File: src/rtl/bist_response_analyzer.sv
// bist_response_analyzer
// Sequences the BIST datapath through every enabled ALU op, counts comparator
// mismatches, records the first failing (op, index) and compacts every ALU
// response into a 16-bit MISR. A pass/fail verdict is held in DONE.
module bist_response_analyzer #(
   parameter int PATTERNS = 256,
   parameter int COUNT_W  = 16
) (
   input  logic               clk,
   input  logic               reset,
   input  logic               start,
   input  logic [7:0]         op_mask,
   input  logic               match,
   input  logic [8:0]         alu_data,
   output logic               bist_reset,
   output logic [2:0]         alu_sel,
   output logic               busy,
   output logic               done,
   output logic               pass,
   output logic [COUNT_W-1:0] fail_count,
   output logic               first_fail_valid,
   output logic [2:0]         first_fail_op,
   output logic [7:0]         first_fail_idx,
   output logic [15:0]        signature
);

   typedef enum logic [1:0] {
      S_IDLE,
      S_INIT,
      S_RUN,
      S_DONE
   } state_t;

   // The run index is 8 bits wide; PATTERNS = 256 ends on index 255.
   localparam logic [7:0]         LAST_IDX = 8'(PATTERNS - 1);
   localparam logic [COUNT_W-1:0] CNT_MAX  = '1;
   localparam logic [15:0]        MISR_SEED = 16'hFFFF;
   localparam logic [15:0]        MISR_POLY = 16'h1021;

   state_t             r_state;
   logic [7:0]         r_mask;
   logic [7:0]         r_idx;
   logic               r_bist_reset;
   logic [2:0]         r_alu_sel;
   logic               r_busy;
   logic               r_done;
   logic               r_pass;
   logic [COUNT_W-1:0] r_fail_count;
   logic               r_ff_valid;
   logic [2:0]         r_ff_op;
   logic [7:0]         r_ff_idx;
   logic [15:0]        r_sig;

   logic               w_first_any;
   logic [2:0]         w_first_op;
   logic               w_next_any;
   logic [2:0]         w_next_op;
   logic               w_last;
   logic               w_fail_inc;
   logic [COUNT_W-1:0] w_cnt_nxt;
   logic [15:0]        w_sig_nxt;

   // Lowest enabled op in the incoming mask, used when a session is accepted.
   always_comb begin
      w_first_any = 1'b0;
      w_first_op  = 3'd0;
      for (int i = 7; i >= 0; i--) begin
         if (op_mask[i]) begin
            w_first_any = 1'b1;
            w_first_op  = 3'(i);
         end
      end
   end

   // Next enabled op strictly above the current one in the latched mask.
   always_comb begin
      w_next_any = 1'b0;
      w_next_op  = r_alu_sel;
      for (int i = 7; i >= 0; i--) begin
         if (r_mask[i] && (i > int'(r_alu_sel))) begin
            w_next_any = 1'b1;
            w_next_op  = 3'(i);
         end
      end
   end

   // Per-RUN-cycle datapath: saturating fail count and MISR step.
   always_comb begin
      w_last     = (r_idx == LAST_IDX);
      w_fail_inc = !match && (r_fail_count != CNT_MAX);
      w_cnt_nxt  = r_fail_count + (w_fail_inc ? COUNT_W'(1) : COUNT_W'(0));
      w_sig_nxt  = ({r_sig[14:0], 1'b0} ^ (r_sig[15] ? MISR_POLY : 16'h0000))
                   ^ {7'b0, alu_data};
   end

   // Session FSM; every output is a register written here.
   always_ff @(posedge clk or negedge reset) begin
      if (!reset) begin
         r_state      <= S_IDLE;
         r_mask       <= 8'd0;
         r_idx        <= 8'd0;
         r_bist_reset <= 1'b1;
         r_alu_sel    <= 3'd0;
         r_busy       <= 1'b0;
         r_done       <= 1'b0;
         r_pass       <= 1'b0;
         r_fail_count <= '0;
         r_ff_valid   <= 1'b0;
         r_ff_op      <= 3'd0;
         r_ff_idx     <= 8'd0;
         r_sig        <= MISR_SEED;
      end else begin
         case (r_state)
            S_IDLE, S_DONE: begin
               if (start) begin
                  r_mask       <= op_mask;
                  r_fail_count <= '0;
                  r_ff_valid   <= 1'b0;
                  r_ff_op      <= 3'd0;
                  r_ff_idx     <= 8'd0;
                  r_sig        <= MISR_SEED;
                  r_bist_reset <= 1'b1;
                  if (w_first_any) begin
                     r_state   <= S_INIT;
                     r_alu_sel <= w_first_op;
                     r_busy    <= 1'b1;
                     r_done    <= 1'b0;
                     r_pass    <= 1'b0;
                  end else begin
                     // Nothing to test: an empty session trivially passes.
                     r_state <= S_DONE;
                     r_busy  <= 1'b0;
                     r_done  <= 1'b1;
                     r_pass  <= 1'b1;
                  end
               end
            end
            S_INIT: begin
               r_state      <= S_RUN;
               r_bist_reset <= 1'b0;
               r_idx        <= 8'd0;
            end
            S_RUN: begin
               r_fail_count <= w_cnt_nxt;
               r_sig        <= w_sig_nxt;
               r_idx        <= r_idx + 8'd1;
               if (!match && !r_ff_valid) begin
                  r_ff_valid <= 1'b1;
                  r_ff_op    <= r_alu_sel;
                  r_ff_idx   <= r_idx;
               end
               if (w_last) begin
                  r_bist_reset <= 1'b1;
                  if (w_next_any) begin
                     r_state   <= S_INIT;
                     r_alu_sel <= w_next_op;
                  end else begin
                     r_state <= S_DONE;
                     r_busy  <= 1'b0;
                     r_done  <= 1'b1;
                     r_pass  <= (w_cnt_nxt == '0);
                  end
               end
            end
            default: r_state <= S_IDLE;
         endcase
      end
   end

   assign bist_reset       = r_bist_reset;
   assign alu_sel          = r_alu_sel;
   assign busy             = r_busy;
   assign done             = r_done;
   assign pass             = r_pass;
   assign fail_count       = r_fail_count;
   assign first_fail_valid = r_ff_valid;
   assign first_fail_op    = r_ff_op;
   assign first_fail_idx   = r_ff_idx;
   assign signature        = r_sig;

endmodule

File: config.mk
export PLATFORM = ihp-sg13g2
export DESIGN_NAME = bist_response_analyzer
export DESIGN_NICKNAME = d
export VERILOG_FILES = /design/src/rtl/bist_response_analyzer.sv
export SDC_FILE = /design/constraint.sdc
export NUM_CORES = 1
export LEC_CHECK = 0
export BUFFER_PORTS_ARGS = -buffer_cell sg13g2_buf_2
export CAP_MARGIN = 20
export CORE_UTILIZATION = 40
export CTS_BUF_LIST = sg13g2_buf_4 sg13g2_buf_8
export DETAILED_ROUTE_END_ITERATION = 6
export PLACE_DENSITY = 0.67
export RECOVER_POWER = 50
export SLEW_MARGIN = 20
export SYNTH_ARGS = -nofsm -noshare
export SYNTH_HDL_FRONTEND = slang
export SYNTH_SLANG_ARGS = --single-unit
export TNS_END_PERCENT = 100
File: constraint.sdc
create_clock -name clk -period 3.4 [get_ports clk]
set_input_delay 0.34 -clock clk [delete_from_list [all_inputs] [get_ports clk]]
set_output_delay 0.34 -clock clk [all_outputs]
set_load 0.01 [all_outputs]
==> results of run 1 <==
==> per-layer routing <==
metal	part of all wire, %	track usage, %	up-vias
Metal2	55	18.0	1549
Metal1	-	-	1781
Metal5	0.076	0	-
Metal3	42	10.4	97
Metal4	3.0	0.0681	4
==> placed cells by master (no fill, tap or decap) <==
cell type and n:
dfrbpq_1 68, nand2_1 61, xor2_1 8, nand2b_1 5, buf_4 1, and2_1 8, a21o_1 9, nand3_1 25
buf_1 70, o21ai_1 69, nand4_1 8, and4_1 1, nand3b_1 3, buf_8 16, nor4_2 1, xnor2_1 3
a21oi_2 1, a221oi_1 3, nor2b_1 8, nor2_1 20, and3_1 1, or2_1 7, nor4_1 8, or4_1 2
a21oi_1 25, mux2_1 8, nor3_1 10, nor2_2 1, a22oi_1 12, inv_1 54, buf_2 35
==> through the flow <==
step	setup slack [ps]	total power, mW	instances
after CTS	1770	2.32	551
after floorplan	1990	1.53	438
after detailed placement	1670	1.72	522
after global placement	1750	1.71	522
after global routing	1630	2.38	551
final	1780	2.28	551
==> sequential cells by signal, summed over array words and instances, names as in the netlist <==
signal            cells
r_state               2
done                  1
alu_sel               3
first_fail_valid      1
first_fail_op         3
pass                  1
r_mask                7
signature            16
bist_reset            1
busy                  1
fail_count           16
r_idx                 8
first_fail_idx        8
==> critical path, stage by stage (launching register included) <==
cell and delay (ps):
dfrbpq_1 260, nand3_1 280, nor4_1 430, a21oi_2 230, nand4_1 90, a21o_1 120
a21o_1 100
==> kinds of logic (layout without fill, tap and decap cells) <==
family,Yosys count,after routing
compound gates,119,119
xor+xnor,11,11
buf+inv,63,176
flops,68,68
mux,8,8
simple gates,169,169
==> power groups by stage <==
stage / combinational (mW) / clock (mW) / sequential, mW
detailed placement: 0.366 / 0 / 1.35
CTS: 0.371 / 0.612 / 1.34
global route: 0.379 / 0.651 / 1.35
floorplan: 0.183 / 0 / 1.35
global placement: 0.360 / 0 / 1.35
finish: 0.337 / 0.602 / 1.34
==> cell usage after synthesis (all sizes together), types with 2 or more instances <==
library cell	instances	area, um^2
nand4	8	87.1
xnor2	3	43.5
a221oi	3	43.5
nand2	61	443
nor4	9	109
nor3	10	90.7
nand2b	5	45.4
or2	7	63.5
a22oi	12	130
nand3b	3	38.1
buf	21	172
a21oi	26	241
inv	42	229
xor2	8	116
nor2b	8	72.6
or4	2	29.0
nand3	25	227
dfrbpq	68	3330
o21ai	69	626
mux2	8	145
a21o	9	114
and2	8	72.6
nor2	21	156
==> final cells by class <==
cell class	instances	area share [%]
Sequential cell	68	42.9
Clock inverter	12	0.841
Multi-Input combinational cell	307	37.6
Clock buffer	17	5.05
Inverter	42	2.94
Timing Repair Buffer	105	10.6
==> path summary, 6_finish.rpt <==
kind,from,to,slack [ps],cells after the start
worst max-delay path,fail_count[4],fail_count[6],1780,6
max in group asynchronous,reset,alu_sel[2],2320,4
worst min register to register,first_fail_idx[0],first_fail_idx[0],290,2
worst max register to register,fail_count[4],fail_count[6],1780,6
worst min-delay path,op_mask[4],r_mask[4],210,3
min in group asynchronous,reset,signature[13],290,1
==> flow_summary.ini, run 1 <==
[run_status]
status = complete, but fails checks
violations = fanout limit

[timing]
fanout_violations = 1
maxSlewViolCount = 0
tightest_slew_ps = 423
max_freq_mhz = 619
fin_crit_sh_pct = 47.5
timing.hold.ws_ps = 209
slew_headroom_pct = 83.1
hold_violations = 0
fin_tns_setup_ps = 0
period_minus_slack_ps = 1620
skew_ps = 4.71
rsz0062_at_grt = false
setup_viol_count_final = 0

[synthesis]
synth_compound_area_share_pct = 17.4
synth_cells = 438
ys.flop_type = dfrbpq_1
avgSynthCellArea_um2 = 15.2
synth_seq_area_share_pct = 50.1
synthMuxAreaShare_pct = 2.18
ys_types = 30
synth-xor-area-share_pct = 2.40
synth_area_um2 = 6650
yosys_warnings = 1
synth_comb_area_leader = simple AND/OR/NAND/NOR gates
syn-num-nets = 459
ys_ff_latch = 68
synth-simple-area-share_pct = 22.0

[finish]
areaGrowthSynthToFinish_pct = 16.7
diodes = 0
drive_above_1_share_pct = 9.98
final_cell_area_um2 = 7760
postLayoutCoreUtil_pct = 48.4
layout.nets = 562
multi_input_area_um2 = 2920
seq_area_um2 = 3330
n_fill_cell = 979

[die]
start_util_pct = 41.5
die_x_um = 164
row_count = 33
core_um2 = 16000
die_y_um = 164
dieArea_um2 = 26900
nWellTaps = 0
io_pins = 72

[flow_run]
cap_violations = 0

[power]
switchingPower_mw = 0.503
seqPwrFrac_pct = 58.8
max-vdd-ir-drop_uv = 4590
pwr-share-comb_pct = 14.8
powerDensity_nw_per_um2 = 294
switching_share_pct = 22.1
clkPwrFrac_pct = 26.4
p_int_mw = 1.78
leakage_nw = 550

[setup_path]
crit_arrival_ps = 1830
critPathLaunchType = register
crit_path_end_kind = register
cp_max_fo = 8
critPathKind = register to register
required_ps = 3610

[clock_network]
cts_inserted_buffers = 17
cts_buffer_depth = 2
post_cts_resized = 0
ctsHoldBuffers = 0
cts_tree = done
root_buffer = buf_4
cts_setup_buffers = 0
ctsHtreeMaxLevel = 4
clock_latency_ps = 330
clk_pin_slew_ps = 30
clock_sinks = 68

[drt]
ant_nets = 0
wl_metal2_um = 7250
drc_errors = 0
dr_wl_metal3_um = 5570
totalWireLength_um = 13200
vias = 3431
viasPerCell = 6.23
wl_metal4_um = 401
dr.pass1.iters = 4
first_iter_violations = 237
wl_per_cell_um = 24.0

[grt]
overflow = 0
grt_pass1_vias = 3390
antenna_found_initial = 0
grtUsageTotal_pct = 6.90
grt_pass1_wl_um = 21300
grt_max_degree = 17

[placement]
post_dp_cell_area_um2 = 7370
port-buffer-count = 71
dp_hpwl_um = 10300
place_congestion = 0.477

[min_path]
hold_class = input port to register
No activity file was read; power rests on OpenSTA's default activity.
==> inputs of run 2 (changes only) <==
ABC_AREA = 1   (was unset)
PLACE_DENSITY = 0.7   (was 0.67)
clock period = 1.4 ns   (was 3.4 ns; I/O delays follow)
==> flow_summary.ini, run 2 <==
[run_status]
violations = fanout limit, setup timing
status = complete, but fails checks

[setup_path]
cp_max_fo = 4
critPathLaunchType = register
required_ps = 1620
crit_arrival_ps = 1750
critPathKind = register to register
crit_path_end_kind = register

[clock_network]
ctsHtreeMaxLevel = 4
cts_buffer_depth = 2
cts_tree = done
clock_sinks = 68
clock_latency_ps = 330
clk_pin_slew_ps = 30
root_buffer = buf_4
cts_inserted_buffers = 17

[finish]
diodes = 0
final_cell_area_um2 = 8070
areaGrowthSynthToFinish_pct = 30.7
postLayoutCoreUtil_pct = 53.9
final_cell_mix = 107 x buf_1, 77 x inv_1, 69 x nand2_1
mostFrequentLayoutCell = buf_1
drive_above_1_share_pct = 19.9
layout.nets = 618
layout.cells.non_filler = 607

[flow_run]
cap_violations = 0

[synthesis]
synth.most_common_cell = nand2_1
avgSynthCellArea_um2 = 14.9
synth_top_area_share_pct = 54.0
synth_cells = 414
yosys_warnings = 1
ys_ff_latch = 68
synth_area_um2 = 6170
synth_area_leaders = dfrbpq_1 54%, o21ai_1 10%, nand2_1 9.1%
yosys-top-cells-count = 77 x nand2_1, 71 x inv_1, 68 x dfrbpq_1, 68 x o21ai_1, 28 x nor2_1
syn-num-nets = 435
ys.flop_type = dfrbpq_1
yosys.area.top_type = dfrbpq_1
ys_types = 26
synth_seq_area_share_pct = 54.0

[timing]
fin_crit_sh_pct = 109
hold_violations = 0
rsz0062_at_grt = true
slew_headroom_pct = 88.3
fanout_violations = 1
maxSlewViolCount = 0
skew_ps = 3.38
period_minus_slack_ps = 1530
tightest_slew_ps = 295
timing.hold.ws_ps = 29.3
setup_viol_count_final = 6
max_freq_mhz = 655
worst_slack_ps = -127

[grt]
metal4_usage_pct = 0
grt_pass1_vias = 3416
overflow = 0
grt_pass1_wl_um = 21200
grtUsagemetal2_pct = 19.0
gr-usage-metal3_pct = 11.1
grt_max_degree = 17
top_usage_layer = Metal2
grtUsageTotal_pct = 7.28
antenna_found_initial = 0

[drt]
viasPerCell = 5.40
first_iter_violations = 161
drc_errors = 0
wl_per_cell_um = 21.6
dr.pass1.iters = 4
totalWireLength_um = 13100
vias = 3275
ant_nets = 0

[die]
row_count = 32
start_util_pct = 41.2
die_y_um = 159
dieArea_um2 = 25400
nWellTaps = 0
io_pins = 72
die_x_um = 159
core_um2 = 15000

[power]
total_power_mw = 6.87
leakage_nw = 472
max-vdd-ir-drop_uv = 10900
powerDensity_nw_per_um2 = 852

[placement]
port-buffer-count = 71
post_dp_cell_area_um2 = 7430
placedCellCount = 562
dp_hpwl_um = 10200
place_congestion = 0.523

[min_path]
hold_class = input port to register
run 2: cell types whose count changed in the layout (fill, tap and decap cells not counted), moves of 9 or more:
cell / previous run / this run
a21oi_1: 25 / 15
buf_1: 70 / 107
dfrbpq_2: 0 / 9
nand2_2: 0 / 12
dfrbpq_1: 68 / 59
buf_2: 35 / 60
inv_1: 54 / 77
run 2: timing repair:
action	CTS	global route
endpoints found under the setup margin	6	35
hold endpoints to repair	5	0
resized for setup	4	25
pin swaps	8	9
hold buffers	5	0
gates cloned	0	0
setup buffers	9	4
run 2: power breakdown:
part / internal, mW / switching (mW)
logic: 0.724 / 1.16
registers: 3.35 / 0.178
clock network: 0.886 / 0.574
run 2: cell families (layout without fill, tap and decap cells):
kind of cell / count (synthesis) / after routing / share of synthesized area, %
xor+xnor: 7 / 7 / 1.65
simple gates: 154 / 154 / 20.2
compound gates: 100 / 100 / 15.6
mux: 4 / 4 / 1.18
buf+inv: 81 / 274 / 7.43
flops: 68 / 68 / 54.0
run 2: path summary, 6_finish.rpt:
kind,endpoint,start,depth (start not counted),slack [ps]
worst max-delay path,pass,fail_count[5],14,-130
worst min-delay path,r_mask[3],op_mask[3],2,30
worst max register to register,pass,fail_count[5],14,-130
worst min register to register,first_fail_idx[4],first_fail_idx[4],2,280
max in group asynchronous,signature[12],reset,4,570
min in group asynchronous,r_mask[6],reset,1,140
run 2: routing by layer:
metal | wire length [um] | vias up | share of wire (%)
Metal5 | 0 | - | 0
Metal4 | 312 | 0 | 2.4
Metal3 | 5550 | 63 | 42
Metal2 | 7220 | 1450 | 55
Metal1 | - | 1762 | -
run 2: through the flow:
step,setup slack (ps),setup TNS (ps)
6_report,-127,-311
2_1_floorplan,0.370,0
3_5_place_dp,-70.3,-179
4_1_cts,-24.1,-24.1
5_1_grt,-253,-1690
3_3_place_gp,-12.0,-12.4
run 2: cell type report:
cell class,instances,area [um^2]
Clock buffer,17,392
Clock inverter,12,65.3
Fill cell,872,6910
Inverter,73,412
Multi-Input combinational cell,265,2450
Sequential cell,68,3350
Timing Repair Buffer,172,1400
run 2: critical path: stages (launching register included):
cell	delay [ps]
dfrbpq_2	180
nand3_1	60
nor2_2	50
nand3_1	50
nand4_1	260
nor3_2	170
buf_2	140
nand3_1	110
nand2_2	70
nand2_2	60
nor2_2	60
nand3_1	70
nand2_1	50
nand2_1	50
nand2_1	30
